**config.mk**
```make
export PLATFORM = ihp-sg13g2
export DESIGN_NAME = pe_dot_result_drain_flat
export DESIGN_NICKNAME = d
export VERILOG_FILES = /design/src/rtl/pe_dot_result_drain_if.sv /design/src/rtl/pe_dot_result_drain.sv /design/src/flat_wrapper.sv
export SDC_FILE = /design/constraint.sdc
export NUM_CORES = 1
export LEC_CHECK = 0
export BUFFER_PORTS_ARGS = -buffer_cell sg13g2_buf_1
export CAP_MARGIN = 20
export CORE_ASPECT_RATIO = 0.5
export CORE_MARGIN = 20
export CORE_UTILIZATION = 55
export DETAILED_ROUTE_END_ITERATION = 8
export PLACE_DENSITY = 0.76
export SLEW_MARGIN = 5
export SYNTH_ARGS = -nofsm -noshare
export SYNTH_HDL_FRONTEND = slang
export SYNTH_SLANG_ARGS = --single-unit
```
**constraint.sdc**
```tcl
create_clock -name clock -period 3.6 [get_ports clock]
set_input_delay 0.36 -clock clock [delete_from_list [all_inputs] [get_ports clock]]
set_output_delay 0.36 -clock clock [all_outputs]
set_load 0.05 [all_outputs]
```
**src/rtl/pe_dot_result_drain_if.sv**
```systemverilog
// Output beat stream of the PE dot-result drain.
// Carries one accumulated element per beat, with its tile coordinates.
interface pe_dot_result_drain_if #(
    parameter int ACC_WIDTH    = 24,
    parameter int NUM_FEATURES = 2,
    parameter int NUM_FILTERS  = 2
);
    localparam int FW = (NUM_FEATURES > 1) ? $clog2(NUM_FEATURES) : 1;
    localparam int KW = (NUM_FILTERS > 1) ? $clog2(NUM_FILTERS) : 1;

    logic                        o_valid;
    logic                        i_ready;
    logic signed [ACC_WIDTH-1:0] o_data;
    logic [FW-1:0]               o_feature_idx;
    logic [KW-1:0]               o_filter_idx;
    logic                        o_last;

    modport master (
        output o_valid, o_data, o_feature_idx, o_filter_idx, o_last,
        input  i_ready
    );

    modport slave (
        input  o_valid, o_data, o_feature_idx, o_filter_idx, o_last,
        output i_ready
    );
endinterface

```
**src/rtl/pe_dot_result_drain.sv**
```systemverilog
// Accumulates aligned dot-array results per tile and drains them as a beat stream.
// Define PE_DRAIN_SATURATE_EN for saturating accumulation (default: wrap-around).
module pe_dot_result_drain #(
    parameter int NUM_FEATURES     = 2,
    parameter int NUM_FILTERS      = 2,
    parameter int DOT_OUTPUT_WIDTH = 16,
    parameter int ACC_WIDTH        = 24,
    parameter int DOT_LATENCY      = 4
) (
    input  logic clock,
    input  logic resetn,
    input  logic i_issue_valid,
    input  logic i_issue_last,
    input  logic [NUM_FEATURES*NUM_FILTERS*DOT_OUTPUT_WIDTH-1:0] i_dot_result,
    output logic o_stall,
    output logic o_overflow,
    pe_dot_result_drain_if.master dout
);
    localparam int N  = NUM_FEATURES * NUM_FILTERS;
    localparam int DW = DOT_OUTPUT_WIDTH;
    localparam int AW = ACC_WIDTH;
    localparam int FW = (NUM_FEATURES > 1) ? $clog2(NUM_FEATURES) : 1;
    localparam int KW = (NUM_FILTERS > 1) ? $clog2(NUM_FILTERS) : 1;
    localparam int EW = (N > 1) ? $clog2(N) : 1;

    typedef enum logic {IDLE, DRAIN} state_t;

    state_t                 state, state_d;
    logic [DOT_LATENCY-1:0] v_sr, l_sr;
    logic                   a_valid, a_last;
    logic                   xfer, pending;
    logic [FW-1:0]          f;
    logic [KW-1:0]          k;
    logic [EW-1:0]          sel;
    logic signed [AW-1:0]   acc   [N];
    logic signed [AW-1:0]   acc_d [N];
    logic signed [AW-1:0]   dbuf  [N];
    logic hs, last_el, last_hs, busy, take, close, load;

    assign a_valid = v_sr[DOT_LATENCY-1];
    assign a_last  = l_sr[DOT_LATENCY-1];
    assign hs      = (state == DRAIN) && dout.i_ready;
    assign last_el = (f == FW'(NUM_FEATURES - 1)) && (k == KW'(NUM_FILTERS - 1));
    assign last_hs = hs && last_el;
    assign busy    = (state == DRAIN) || xfer;
    assign take    = a_valid && !pending;
    assign close   = take && a_last;
    assign load    = (xfer || pending) && ((state == IDLE) || last_hs);
    assign sel     = EW'(f * NUM_FILTERS + k);
    assign o_stall = busy || pending;

    for (genvar e = 0; e < N; e++) begin : g_el
        logic signed [AW-1:0] ext, base, res;
        assign ext  = AW'($signed(i_dot_result[e*DW +: DW]));
        assign base = load ? '0 : acc[e];
`ifdef PE_DRAIN_SATURATE_EN
        localparam logic signed [AW-1:0] SMAX = {1'b0, {(AW-1){1'b1}}};
        localparam logic signed [AW-1:0] SMIN = {1'b1, {(AW-1){1'b0}}};
        logic signed [AW:0] sum;
        assign sum = (AW+1)'(base) + (AW+1)'(ext);
        assign res = (sum[AW] != sum[AW-1]) ? (sum[AW] ? SMIN : SMAX)
                                            : sum[AW-1:0];
`else
        assign res = base + ext;
`endif
        assign acc_d[e] = take ? res : base;
    end

    // Delay issue qualifiers so they line up with the dot results.
    always_ff @(posedge clock or negedge resetn) begin
        if (!resetn) begin
            v_sr <= '0;
            l_sr <= '0;
        end else begin
            v_sr <= (v_sr << 1) | DOT_LATENCY'(i_issue_valid);
            l_sr <= (l_sr << 1) | DOT_LATENCY'(i_issue_valid && i_issue_last);
        end
    end

    // Accumulators and drain buffer; buffer captures the closed sum on load.
    always_ff @(posedge clock or negedge resetn) begin
        if (!resetn) begin
            for (int e = 0; e < N; e++) begin
                acc[e]  <= '0;
                dbuf[e] <= '0;
            end
        end else begin
            for (int e = 0; e < N; e++) begin
                acc[e] <= acc_d[e];
                if (load) dbuf[e] <= acc[e];
            end
        end
    end

    // Tile-close bookkeeping: transfer request, pending tile, sticky overflow.
    always_ff @(posedge clock or negedge resetn) begin
        if (!resetn) begin
            xfer       <= 1'b0;
            pending    <= 1'b0;
            o_overflow <= 1'b0;
        end else begin
            xfer       <= close && !busy;
            pending    <= (pending && !load) || (close && busy);
            o_overflow <= o_overflow || (a_valid && pending);
        end
    end

    // Drain state and filter-minor element walk.
    always_ff @(posedge clock or negedge resetn) begin
        if (!resetn) begin
            state <= IDLE;
            f     <= '0;
            k     <= '0;
        end else begin
            state <= state_d;
            if (load || last_hs) begin
                f <= '0;
                k <= '0;
            end else if (hs) begin
                if (k == KW'(NUM_FILTERS - 1)) begin
                    k <= '0;
                    f <= f + 1'b1;
                end else begin
                    k <= k + 1'b1;
                end
            end
        end
    end

    // Next-state and beat outputs.
    always_comb begin
        state_d            = state;
        dout.o_valid       = 1'b0;
        dout.o_data        = '0;
        dout.o_feature_idx = f;
        dout.o_filter_idx  = k;
        dout.o_last        = 1'b0;
        unique case (state)
            IDLE: begin
                if (load) state_d = DRAIN;
            end
            DRAIN: begin
                dout.o_valid = 1'b1;
                dout.o_data  = dbuf[sel];
                dout.o_last  = last_el;
                if (last_hs && !load) state_d = IDLE;
            end
            default: state_d = IDLE;
        endcase
    end
endmodule

```
**src/flat_wrapper.sv**
```systemverilog
// flat-port wrapper written by rule: the top's interface ports become plain ports
module pe_dot_result_drain_flat 
#(
    parameter int NUM_FEATURES     = 2,
    parameter int NUM_FILTERS      = 2,
    parameter int DOT_OUTPUT_WIDTH = 16,
    parameter int ACC_WIDTH        = 24,
    parameter int DOT_LATENCY      = 4
)
  (clock, resetn, i_issue_valid, i_issue_last, i_dot_result, o_stall, o_overflow, dout_o_valid, dout_o_data, dout_o_feature_idx, dout_o_filter_idx, dout_o_last, dout_i_ready);
  pe_dot_result_drain_if #(.ACC_WIDTH(ACC_WIDTH), .NUM_FEATURES(NUM_FEATURES), .NUM_FILTERS(NUM_FILTERS)) dout_i ();
  input  logic clock;
  input  logic resetn;
  input  logic i_issue_valid;
  input  logic i_issue_last;
  input  logic [NUM_FEATURES*NUM_FILTERS*DOT_OUTPUT_WIDTH-1:0] i_dot_result;
  output logic o_stall;
  output logic o_overflow;
  output wire logic [$bits(dout_i.o_valid)-1:0] dout_o_valid;
  output wire logic [$bits(dout_i.o_data)-1:0] dout_o_data;
  output wire logic [$bits(dout_i.o_feature_idx)-1:0] dout_o_feature_idx;
  output wire logic [$bits(dout_i.o_filter_idx)-1:0] dout_o_filter_idx;
  output wire logic [$bits(dout_i.o_last)-1:0] dout_o_last;
  input wire logic [$bits(dout_i.i_ready)-1:0] dout_i_ready;
  assign dout_o_valid = dout_i.o_valid;
  assign dout_o_data = dout_i.o_data;
  assign dout_o_feature_idx = dout_i.o_feature_idx;
  assign dout_o_filter_idx = dout_i.o_filter_idx;
  assign dout_o_last = dout_i.o_last;
  assign dout_i.i_ready = dout_i_ready;
  pe_dot_result_drain #(.NUM_FEATURES(NUM_FEATURES), .NUM_FILTERS(NUM_FILTERS), .DOT_OUTPUT_WIDTH(DOT_OUTPUT_WIDTH), .ACC_WIDTH(ACC_WIDTH), .DOT_LATENCY(DOT_LATENCY)) u_core (.clock(clock), .resetn(resetn), .i_issue_valid(i_issue_valid), .i_issue_last(i_issue_last), .i_dot_result(i_dot_result), .o_stall(o_stall), .o_overflow(o_overflow), .dout(dout_i));
endmodule
```
Yosys cells after proc, flatten, opt, wreduce, memory -nomap -nowiden
Index checks and enable logic that the tools add are counted.

storage, ports and cells
  bits in registers = 206
  bits of input ports = 69
  output and inout port bits = 30
  word-level logic and storage cells = 76

cells by class
  $add $sub $neg = 7
  order comparisons = 1
  multiplexer cells = 23
  bitwise gates (word level) = 4
  reduce and logical (&&, ||, !) cells = 25

operator list
  operator                                                  number
  2-to-1 mux 24 bit                                         11
  adder 24 x 16 -> 24 bit                                   4
  binary-select mux 24 bit (select 2 bit)                   1
  logical AND 1 bit                                         12
  2-to-1 mux 1 bit                                          10
  bitwise OR 4 x 1 -> 4 bit                                 2
  logical OR 1 bit                                          7
  nonzero test 2 bit                                        2
  greater-or-equal comparator 3 bit, second input constant  1
  logical NOT 1 bit                                         3
  inverter 2 -> 3 bit                                       1
  adder 1 bit, second input constant                        2
  adder 2 x 1 -> 2 bit                                      1
  case mux 1 bit (2 select lines)                           1
  AND reduction 2 bit                                       1
  inverter 1 bit                                            1

Logic depth before layout (Yosys ltp)
Gate-level depths: netlist of the first run.

  depth in word-level cells = 8
  depth in mapped cells = 17

Least setup slack after synthesis of the first run
Ideal clock, no wire load.

  path type = reg2reg
  start = register u_core.f, in the netlist u_core.dout.o_feature_idx
  end = register u_core.acc[93] (netlist name)
  arrival = 2.059 ns
  data required time = 3.479 ns
  setup slack = 1.420 ns
  stages on the path, launching flop included = 17
  path buffers = 5
  path through = dfrbpq_1 buf_8 nand3_1 a21o_1 buf_4 buf_8 buf_16 and3_2 o21ai_1 nand4_1 a221oi_1 o21ai_1 buf_4 a221oi_1 nand4_1 a21o_1 nand3_1

RTL lines
  item                           line                        text
  start, declared                pe_dot_result_drain.sv:32   logic [FW-1:0] f;
  start signal, assigned         pe_dot_result_drain.sv:122  f <= f + 1'b1;
  end signal, assigned by index  pe_dot_result_drain.sv:89   acc[e] <= acc_d[e];
  end, declared                  pe_dot_result_drain.sv:35   logic signed [AW-1:0] acc [N];

==> results.sh, run 1 <==
export IMPL_status="completed"
export IMPL_power_frac_comb_pct=39.5
export IMPL_fmax_mhz=341.6
export IMPL_setup_tns_ns=0
export IMPL_p_sw_mw=4.162
export IMPL_relSlewSlack_pct=78.90
export IMPL_period_share_pct=81.33
export IMPL_port_buffer_count=98
export IMPL_p_per_area_nw_per_um2=415.3
export IMPL_finalSetupViolations=0
export IMPL_grt_start_max_net_pins=9
export IMPL_hpwl_mm=44.75
export IMPL_drc_errors=0
export IMPL_clock_latency_ns=0.25
export IMPL_grt_antenna_before_repair=0
export IMPL_syn_num_nets=2024
export IMPL_clockRootBuffer="buf_16"
export IMPL_die_w_um=356.5
export IMPL_fin_nets=2062
export IMPL_clock_sinks=206
export IMPL_power_total_mw=11.97
export IMPL_grt_util_all_layers_pct=10.37
export IMPL_layout_common_cells="271 x buf_1, 214 x o21ai_1, 209 x nand2_1"
export IMPL_h_tree_depth=2
export IMPL_hp_class="reg -> reg"
export IMPL_drv_fanout=0
export IMPL_rsz0062_at_grt="false"
export IMPL_peakVddDrop_v=0.006245
export IMPL_wire_per_inst_um=28.80
export IMPL_grt_pass1_wl_mm=89.86
export IMPL_cp_required_ns=3.71
export IMPL_use_metal2_pct=23.92
export IMPL_avgViaCountPerCell=6.991
export IMPL_drt_iter0_drc=849
export IMPL_finalCriticalPeriod_ns=2.928
export IMPL_yosysWarnings=1
export IMPL_grt_use_metal3_pct=18.00
export IMPL_die_area_um2=70660
export IMPL_p_int_mw=7.802
export IMPL_drive_gt1_share_pct=2.207
export IMPL_pwr_share_seq_pct=43.4
export IMPL_die_y_um=198.2
export IMPL_start_util_pct=56.26
export IMPL_numCtsBuffers=31
export IMPL_layout_cells_non_filler=1994
export IMPL_cts_resized=0
export IMPL_drv_cap=0
export IMPL_switching_share_pct=34.79
export IMPL_use_metal4_pct=0.1397
export IMPL_synth_area_per_cell_um2=14.09
export IMPL_firstDrtPassIters=5
export IMPL_ys_flop_type="dfrbpq_1"
export IMPL_cts_hold_buf=0
export IMPL_cts_post_setup_buffers_inserted=0
export IMPL_arrival_ns=3.04
export IMPL_hold_viol=0
export IMPL_dpl_cell_count=1960
export IMPL_worstMarginPinSlew_ns=0.5290
export IMPL_critical_path_class="reg -> reg"
export IMPL_holdWs_ns=0.1892
export IMPL_grt_ovfl_total=0
export IMPL_finalClockSkew_ns=0.006664
export IMPL_slew_viol_final=0
export IMPL_worst_setup_path_start_kind="register"
export IMPL_core_area_um2=48950
export IMPL_gp_congestion=0.5008
export IMPL_vias=13940
export IMPL_syn_to_final_growth_pct=4.619
export IMPL_cts_tree="built"
export IMPL_drt_wl_total_mm=57.43
export IMPL_tapCellCount=0
export IMPL_leakagePower_nw=1404
export IMPL_ys_ff_latch=206
export IMPL_io_pins=99
export IMPL_design_area_um2=28810
export IMPL_clockBufferDepth=3
export IMPL_setup_worst_path_end_class="register"
export IMPL_row_count=41
export IMPL_synthCells=1955
export IMPL_synth_cell_types=35
export IMPL_cp_max_fo=8
export IMPL_clkPwrFrac_pct=17.1
export IMPL_grt_busiest_layer="Metal2"
export IMPL_final_common_cell="buf_1"
export IMPL_placed_area_um2=27310
export IMPL_yosysSeqAreaShare_pct=36.65
export IMPL_diodes=0
export IMPL_mappedNetlistArea_um2=27540
export IMPL_ant_nets=0
export IMPL_grt_pass1_vias=13730
export IMPL_clk_pin_slew_worst_paths_ns=0.03
sequential cells by signal (all words and copies together) (netlist names), 4 cells and up:
signal,flops
u_core.l_sr,4
u_core.acc,96
u_core.dbuf,96
u_core.v_sr,4
worst max-delay path, cell delays in order (launching register included):
cell and delay [ns]:
dfrbpq_1 0.33, nand3_1 0.22, a21oi_1 0.33, buf_1 0.27, buf_1 0.20, o21ai_1 0.10, a221oi_1 0.19, and2_1 0.13
a221oi_1 0.11, o21ai_1 0.31, nand2_1 0.22, and3_1 0.14, a221oi_1 0.13, a221oi_1 0.09
final cells by class:
class	count	area, um2
fill	2676	20140
multi-input combinational	1409	14840
sequential	206	10090
timing repair buffer	273	1985
clock buffer	33	1497
inverter	72	391.9
clock inverter	1	7.258
metrics by stage:
step / setup WS, ns / util [%]
2_1_floorplan: 1.420 / -
3_3_place_gp: 0.7562 / 55.79
3_5_place_dp: 0.6831 / 55.79
4_1_cts: 0.7269 / 58.86
5_1_grt: 0.4247 / 58.86
6_report: 0.6723 / 58.86
per-layer routing:
metal | wire length [um] | up-vias
Metal5 | 124 | -
Metal2 | 27350 | 6492
Metal4 | 2341 | 16
Metal3 | 27610 | 455
Metal1 | - | 6978
power by group through the flow:
| stage | clock network, mW | registers [mW] | logic (mW) |
|---|---|---|---|
| after floorplan | 0 | 4.73 | 4.16 |
| after global placement | 0 | 5.18 | 4.58 |
| after detailed placement | 0 | 5.20 | 4.65 |
| after CTS | 2.05 | 5.18 | 4.68 |
| after global routing | 2.13 | 5.29 | 5.17 |
| final | 2.05 | 5.19 | 4.73 |
cells by family after synthesis:
kind of cell | count (synthesis) | share of synthesized area [%]
xor gates and xnor gates | 80 | 4.217
buffers and inverters | 340 | 9.475
muxes | 100 | 8.328
AOI/OAI and AO/OA | 480 | 17.47
DFF | 206 | 36.65
and+or+nand+nor | 749 | 23.86
synthesized netlist by cell type (12+ instances only):
cell type | n | area share (%)
or3_1 | 15 | 0.69
and3_1 | 26 | 1.2
buf_1 | 204 | 5.4
nor4_1 | 23 | 0.91
xnor2_1 | 64 | 3.4
nand2b_1 | 19 | 0.63
mux2_1 | 76 | 5.0
nand3_1 | 81 | 2.7
inv_1 | 72 | 1.4
buf_2 | 46 | 1.5
or2_1 | 33 | 1.1
mux4_1 | 24 | 3.3
a22oi_1 | 45 | 1.8
and2_1 | 62 | 2.0
buf_4 | 14 | 0.74
nand3b_1 | 12 | 0.55
a221oi_1 | 33 | 1.7
nor2_1 | 146 | 3.8
nor3_1 | 56 | 1.8
a21oi_1 | 136 | 4.5
nand4_1 | 38 | 1.5
o21ai_1 | 214 | 7.1
a21o_1 | 47 | 2.2
xor2_1 | 16 | 0.84
dfrbpq_1 | 206 | 37
nand2_1 | 209 | 5.5
worst paths after layout:
kind,startpoint,end,slack (ns),depth (start not counted)
max,u_core.dout.o_filter_idx,u_core.acc[89],0.67,13
min,u_core.v_sr[2],u_core.v_sr[3],0.19,0
max reg2reg,u_core.dout.o_filter_idx,u_core.acc[89],0.67,13
min reg2reg,u_core.v_sr[2],u_core.v_sr[3],0.19,0
max in group asynchronous,resetn,u_core.dbuf[84],2.14,5
min in group asynchronous,resetn,u_core.dbuf[90],0.67,2
(Power assumes the default switching activity.)
==> run 2: changes to the inputs <==
--- a/config.mk
+++ b/config.mk
@@ -5,13 +5,14 @@
 export SDC_FILE = /design/constraint.sdc
 export NUM_CORES = 1
 export LEC_CHECK = 0
+export ABC_AREA = 1
 export BUFFER_PORTS_ARGS = -buffer_cell sg13g2_buf_1
 export CAP_MARGIN = 20
 export CORE_ASPECT_RATIO = 0.5
 export CORE_MARGIN = 20
 export CORE_UTILIZATION = 55
 export DETAILED_ROUTE_END_ITERATION = 8
-export PLACE_DENSITY = 0.76
+export PLACE_DENSITY = 0.8
 export SLEW_MARGIN = 5
 export SYNTH_ARGS = -nofsm -noshare
 export SYNTH_HDL_FRONTEND = slang
==> constraint.sdc (replaced) <==
create_clock -name clock -period 2.5 [get_ports clock]
set_input_delay 0.25 -clock clock [delete_from_list [all_inputs] [get_ports clock]]
set_output_delay 0.25 -clock clock [all_outputs]
set_load 0.05 [all_outputs]
==> results.sh, run 2 <==
export IMPL_final_common_cell="buf_1"
export IMPL_dr_wl_metal3_mm=22.39
export IMPL_clock_latency_ns=0.25
export IMPL_layout_common_cells="555 x buf_1, 246 x a21oi_1, 202 x dfrbpq_1"
export IMPL_start_util_pct=57.17
export IMPL_hp_class="in -> reg"
export IMPL_synthTopCellsByCount="259 x a21oi_1, 239 x nand2_1, 206 x dfrbpq_1"
export IMPL_yosysWarnings=1
export IMPL_grt_pass1_vias=13150
export IMPL_p_sw_mw=7.157
export IMPL_drv_cap=0
export IMPL_drv_fanout=0
export IMPL_die_area_um2=61170
export IMPL_holdWs_ns=0.1087
export IMPL_pwr_share_seq_pct=37.7
export IMPL_yosys_area_top_type="dfrbpq_1"
export IMPL_hpwl_mm=36.41
export IMPL_endpoint="u_core.acc[71]"
export IMPL_regToRegEndpoint="u_core.acc[71]"
export IMPL_gp_congestion=0.4778
export IMPL_firstDrtPassIters=5
export IMPL_grt_antenna_before_repair=0
export IMPL_grt_start_max_net_pins=9
export IMPL_numCtsBuffers=31
export IMPL_crit_path_max_incr_delay_ns=0.19
export IMPL_top_regs="u_core.acc (96), u_core.dbuf (96)"
export IMPL_vias=13440
export IMPL_cts_hold_buf=0
export IMPL_grt_ovfl_total=0
export IMPL_cp_required_ns=2.63
export IMPL_row_count=37
export IMPL_p_int_mw=12.40
export IMPL_diodes=0
export IMPL_rsz0062_at_grt="true"
export IMPL_drive_gt1_share_pct=9.455
export IMPL_leakagePower_nw=960.1
export IMPL_fmax_mhz=353.3
export IMPL_ant_nets=0
export IMPL_relSlewSlack_pct=89.38
export IMPL_slew_viol_final=0
export IMPL_cp_slowest_cell="dfrbpq_2"
export IMPL_period_share_pct=113.2
export IMPL_clockRootBuffer="buf_16"
export IMPL_die_y_um=185.2
export IMPL_synth_cell_types=29
export IMPL_cp_startpoint="u_core.dout.o_feature_idx"
export IMPL_status="complete, but fails checks"
export IMPL_cp_max_fo=6
export IMPL_clk_pin_slew_worst_paths_ns=0.03
export IMPL_setup_worst_path_end_class="register"
export IMPL_power_total_mw=19.56
export IMPL_dpl_cell_count=2028
export IMPL_fin_nets=2268
export IMPL_hold_viol=0
export IMPL_worstMarginPinSlew_ns=0.2662
export IMPL_p_per_area_nw_per_um2=676.3
export IMPL_min_from="i_issue_valid"
export IMPL_synthCells=1648
export IMPL_finalCriticalPeriod_ns=2.830
export IMPL_top_layer_used="Metal5"
export IMPL_drt_wl_total_mm=55.23
export IMPL_avgViaCountPerCell=6.108
export IMPL_die_w_um=330.3
export IMPL_tapCellCount=0
export IMPL_grt_pass1_wl_mm=87.00
export IMPL_clockBufferDepth=3
export IMPL_synth_most_common_cell="a21oi_1"
export IMPL_reg2reg_slack_ns=-0.33
export IMPL_r2r_start="u_core.dout.o_feature_idx"
export IMPL_arrival_ns=2.96
export IMPL_drt_iter0_drc=1098
export IMPL_syn_to_final_growth_pct=24.74
export IMPL_finalSetupViolations=32
export IMPL_synth_area_per_cell_um2=14.07
export IMPL_failed_checks="negative setup slack"
export IMPL_finalClockSkew_ns=0.006730
export IMPL_switching_share_pct=36.60
export IMPL_ys_ff_latch=206
export IMPL_syn_num_nets=1717
export IMPL_synth_top_area_share_pct=43.53
export IMPL_worst_setup_path_start_kind="register"
export IMPL_port_buffer_count=98
export IMPL_wl_metal4_mm=4.119
export IMPL_layout_cells_non_filler=2200
export IMPL_core_area_um2=40550
export IMPL_r2r_cells=36
export IMPL_power_frac_comb_pct=47.4
export IMPL_grt_util_all_layers_pct=11.74
export IMPL_drc_errors=0
export IMPL_place_ws_ns=-0.2393
export IMPL_cts_tree="built"
export IMPL_peakVddDrop_v=0.01104
export IMPL_utilization_pct=71.31
export IMPL_drt_metal2_wl_mm=28.67
export IMPL_mappedNetlistArea_um2=23180
export IMPL_synthTopCellsByArea="dfrbpq_1 44%, a21oi_1 10%, nand2_1 7.5%"
export IMPL_clkPwrFrac_pct=14.9
export IMPL_yosysSeqAreaShare_pct=43.53
export IMPL_clock_sinks=206
export IMPL_critical_path_class="reg -> reg"
export IMPL_cp_common_cell="nand2_2"
export IMPL_ys_flop_type="dfrbpq_1"
export IMPL_layout_setup_ws_ns=-0.3301
export IMPL_io_pins=99
export IMPL_h_tree_depth=2
export IMPL_wire_per_inst_um=25.11
[run 2: cell types whose count changed in the layout (fill, tap and decap cells not counted), moves of 66 or more]
cell      change
buf_1       +284
o21ai_1     -140
a21oi_1     +110
nand2_2      +90
inv_1        +75
nand2b_1     +66
[run 2: critical path: cells and delay by family, from the launching register on]
family / cells / cell delay, ns
simple gates: 30 / 1.95
buf+inv: 6 / 0.54
flops: 1 / 0.19
[run 2: how the worst min path moves through the flow]
stage                                 to  slack [ns]  depth (start not counted)
final                     u_core.v_sr[0]        0.11                          1
after global routing      u_core.v_sr[0]        0.08                          1
after floorplan           u_core.l_sr[1]        0.18                          0
after global placement    u_core.v_sr[1]        0.18                          0
after detailed placement  u_core.v_sr[2]        0.19                          0
after CTS                 u_core.v_sr[0]        0.08                          1
[run 2: per-stage QoR]
stage                     area, um2  setup TNS [ns]
after floorplan               23310         -0.2971
after global placement        25920          -2.402
after detailed placement      25920          -4.093
after CTS                     28900          -1.257
after global routing          28920          -13.85
final                         28920          -5.305
[run 2: layer usage]
| layer | GRT usage [%] | vias to the layer above |
|---|---|---|
| Metal5 | 0 | - |
| Metal3 | 17.08 | 646 |
| Metal4 | 0.7675 | 10 |
| Metal1 | - | 6637 |
| Metal2 | 30.71 | 6145 |
[run 2: logic make-up (layout without fill, tap and decap cells)]
| family | count (synthesis) | count (layout) | share of synthesized area [%] |
|---|---|---|---|
| multiplexers | 60 | 60 | 4.696 |
| flip-flops | 206 | 206 | 43.53 |
| AO/OA/AOI/OAI | 337 | 337 | 13.24 |
| AND/OR/NAND/NOR | 713 | 713 | 25.24 |
| buffers and inverters | 233 | 785 | 7.084 |
| XOR/XNOR | 99 | 99 | 6.199 |
[run 2: layout make-up]
class | instances | area [um2]
multi-input cells | 1209 | 11750
inverters | 151 | 832.8
repair buffers | 600 | 4734
clock buffers | 33 | 1497
flip-flops and latches | 206 | 10100
clock inverters | 1 | 7.258
fillers | 1741 | 11630
[run 2: timing repair]
item / 4_1_cts / 5_1_grt
setup buffers: 188 / 46
pin swaps: 29 / 25
resized for setup: 32 / 73
endpoints found under the setup margin: 25 / 48
[run 2: power groups by stage]
stage	combinational (mW)	clock, mW	sequential, mW
global placement	7.61	0	7.28
CTS	8.72	2.89	7.32
global route	10.1	3.02	7.47
detailed placement	7.84	0	7.32
finish	9.27	2.92	7.37
floorplan	5.67	0	7.08
==> run 3: changes to the inputs <==
--- a/config.mk
+++ b/config.mk
@@ -8,7 +8,6 @@
 export ABC_AREA = 1
 export BUFFER_PORTS_ARGS = -buffer_cell sg13g2_buf_1
 export CAP_MARGIN = 20
-export CORE_ASPECT_RATIO = 0.5
 export CORE_MARGIN = 20
 export CORE_UTILIZATION = 55
 export DETAILED_ROUTE_END_ITERATION = 8
==> results.sh, run 3 (same netlist as run 2, synthesis figures left out) <==
export IMPL_drv_cap=0
export IMPL_critical_path_class="reg -> reg"
export IMPL_drc_errors=0
export IMPL_power_total_mw=19.29
export IMPL_clockRootBuffer="buf_8"
export IMPL_clockBufferDepth=3
export IMPL_clock_sinks=206
export IMPL_cp_common_cell="buf_1"
export IMPL_peakVddDrop_v=0.02286
export IMPL_rsz0062_at_grt="true"
export IMPL_place_ws_ns=-0.4424
export IMPL_drt_wl_total_mm=53.93
export IMPL_finalClockSkew_ns=0.008704
export IMPL_status="complete, but fails checks"
export IMPL_failed_checks="negative setup slack"
export IMPL_placed_area_um2=26170
export IMPL_relSlewSlack_pct=85.04
export IMPL_min_from="i_issue_valid"
export IMPL_arrival_ns=3.15
export IMPL_pwr_share_seq_pct=37.9
export IMPL_cp_max_fo=5
export IMPL_gp_congestion=0.5052
export IMPL_design_area_um2=29080
export IMPL_die_w_um=245.3
export IMPL_worstMarginPinSlew_ns=0.3751
export IMPL_period_share_pct=119.7
export IMPL_hp_class="in -> reg"
export IMPL_diodes=0
export IMPL_multi_input_area_um2=11710
export IMPL_cts_tree="built"
export IMPL_setup_worst_path_end_class="register"
export IMPL_hpwl_mm=37.73
export IMPL_firstDrtPassIters=5
export IMPL_vias=13520
export IMPL_path_buf_inv=20
export IMPL_r2r_cells=35
export IMPL_clkPwrFrac_pct=14.1
export IMPL_holdPathEnd="u_core.v_sr[0]"
export IMPL_grt_start_max_net_pins=9
export IMPL_drt_iter0_drc=953
export IMPL_syn_to_final_growth_pct=25.47
export IMPL_avgViaCountPerCell=5.994
export IMPL_worst_setup_path_start_kind="register"
export IMPL_clock_latency_ns=0.30
export IMPL_grt_pass1_vias=13070
export IMPL_layout_common_cells="616 x buf_1, 241 x a21oi_1, 203 x nand2_1, 203 x dfrbpq_1, 159 x nor2_1"
export IMPL_hold_viol=0
export IMPL_fin_nets=2324
export IMPL_seq_area_um2=10100
export IMPL_grt_pass1_wl_mm=85.31
export IMPL_setup_tns_ns=-9.164
export IMPL_grt_antenna_before_repair=0
export IMPL_reg2reg_slack_ns=-0.49
export IMPL_cp_required_ns=2.66
export IMPL_die_y_um=245.3
export IMPL_core_area_um2=41060
export IMPL_nFillCells=1858
export IMPL_io_pins=99
export IMPL_slew_viol_final=0
export IMPL_fmax_mhz=334.2
export IMPL_hold_path_depth=1
export IMPL_p_per_area_nw_per_um2=663.4
export IMPL_die_area_um2=60170
export IMPL_row_count=53
export IMPL_dpl_cell_count=2068
export IMPL_drv_fanout=0
export IMPL_layout_setup_ws_ns=-0.4920
export IMPL_finalSetupViolations=39
export IMPL_clk_pin_slew_worst_paths_ns=0.03
export IMPL_wire_per_inst_um=23.91
export IMPL_p_sw_mw=7.008
export IMPL_numCtsBuffers=31
export IMPL_switching_share_pct=36.32
export IMPL_regToRegEndpoint="u_core.acc[8]"
export IMPL_tapCellCount=0
export IMPL_port_buffer_count=98
export IMPL_power_frac_comb_pct=48.0
export IMPL_crit_path_max_incr_delay_ns=0.20
export IMPL_h_tree_depth=2
export IMPL_final_common_cell="buf_1"
export IMPL_finalCriticalPeriod_ns=2.992
export IMPL_grt_ovfl_total=0
export IMPL_p_int_mw=12.29
export IMPL_utilization_pct=70.83
export IMPL_grt_util_all_layers_pct=11.67
export IMPL_layout_cells_non_filler=2256
export IMPL_leakagePower_nw=963.4
export IMPL_holdWs_ns=0.04797
export IMPL_top_regs="u_core.acc (96), u_core.dbuf (96)"
export IMPL_ant_nets=0
export IMPL_start_util_pct=56.45
export IMPL_r2r_start="u_core.dout.o_filter_idx"
export IMPL_drive_gt1_share_pct=8.422
export IMPL_cp_slowest_cell="o21ai_1"
export IMPL_critical_path_top_delay_family="buffers and inverters"
run 3: final cells by class:
cell class / count / share of cell area, %
Multi-Input combinational cell: 1209 / 40.27
Clock inverter: 1 / 0.02495
Sequential cell: 206 / 34.72
Timing Repair Buffer: 656 / 17.36
Inverter: 151 / 2.857
Clock buffer: 33 / 4.772
run 3: power by group through the flow:
stage / combinational, mW / clock [mW] / sequential [mW]
2_1_floorplan: 5.67 / 0 / 7.08
3_3_place_gp: 7.65 / 0 / 7.25
3_5_place_dp: 7.96 / 0 / 7.31
4_1_cts: 8.71 / 2.72 / 7.29
5_1_grt: 10.2 / 2.84 / 7.44
6_report: 9.26 / 2.72 / 7.32
run 3: worst max-delay path by stage:
stage | depth (start not counted) | endpoint | slack (ns) | start
after CTS | 30 | u_core.acc[22] | -0.21 | u_core.state
after floorplan | 30 | u_core.acc[22] | -0.06 | u_core.dout.o_filter_idx
final | 35 | u_core.acc[8] | -0.49 | u_core.dout.o_filter_idx
after global routing | 31 | u_core.acc[22] | -0.72 | u_core.dout.o_filter_idx
after detailed placement | 29 | u_core.acc[22] | -0.44 | dout_i_ready
after global placement | 29 | u_core.acc[95] | -0.34 | dout_i_ready
run 3: what timing repair did:
action | in CTS | in global routing
pin swaps | 21 | 34
hold buffers | 0 | 0
setup buffers | 168 | 47
gates resized for setup | 25 | 56
endpoints found under the setup margin | 35 | 53
run 3: worst register-to-register path, delay by kind of cell, from the launching register on:
kind	cells	stage delay (ns)
compound gates	2	0.29
buf+inv	20	1.39
flops	1	0.18
xor+xnor	1	0.10
simple gates	12	0.85
run 3: layer usage:
| layer | wire length, um | GRT usage [%] |
|---|---|---|
| Metal5 | 40 | 0 |
| Metal4 | 4592 | 1.629 |
| Metal3 | 20750 | 15.93 |
| Metal2 | 28550 | 31.03 |
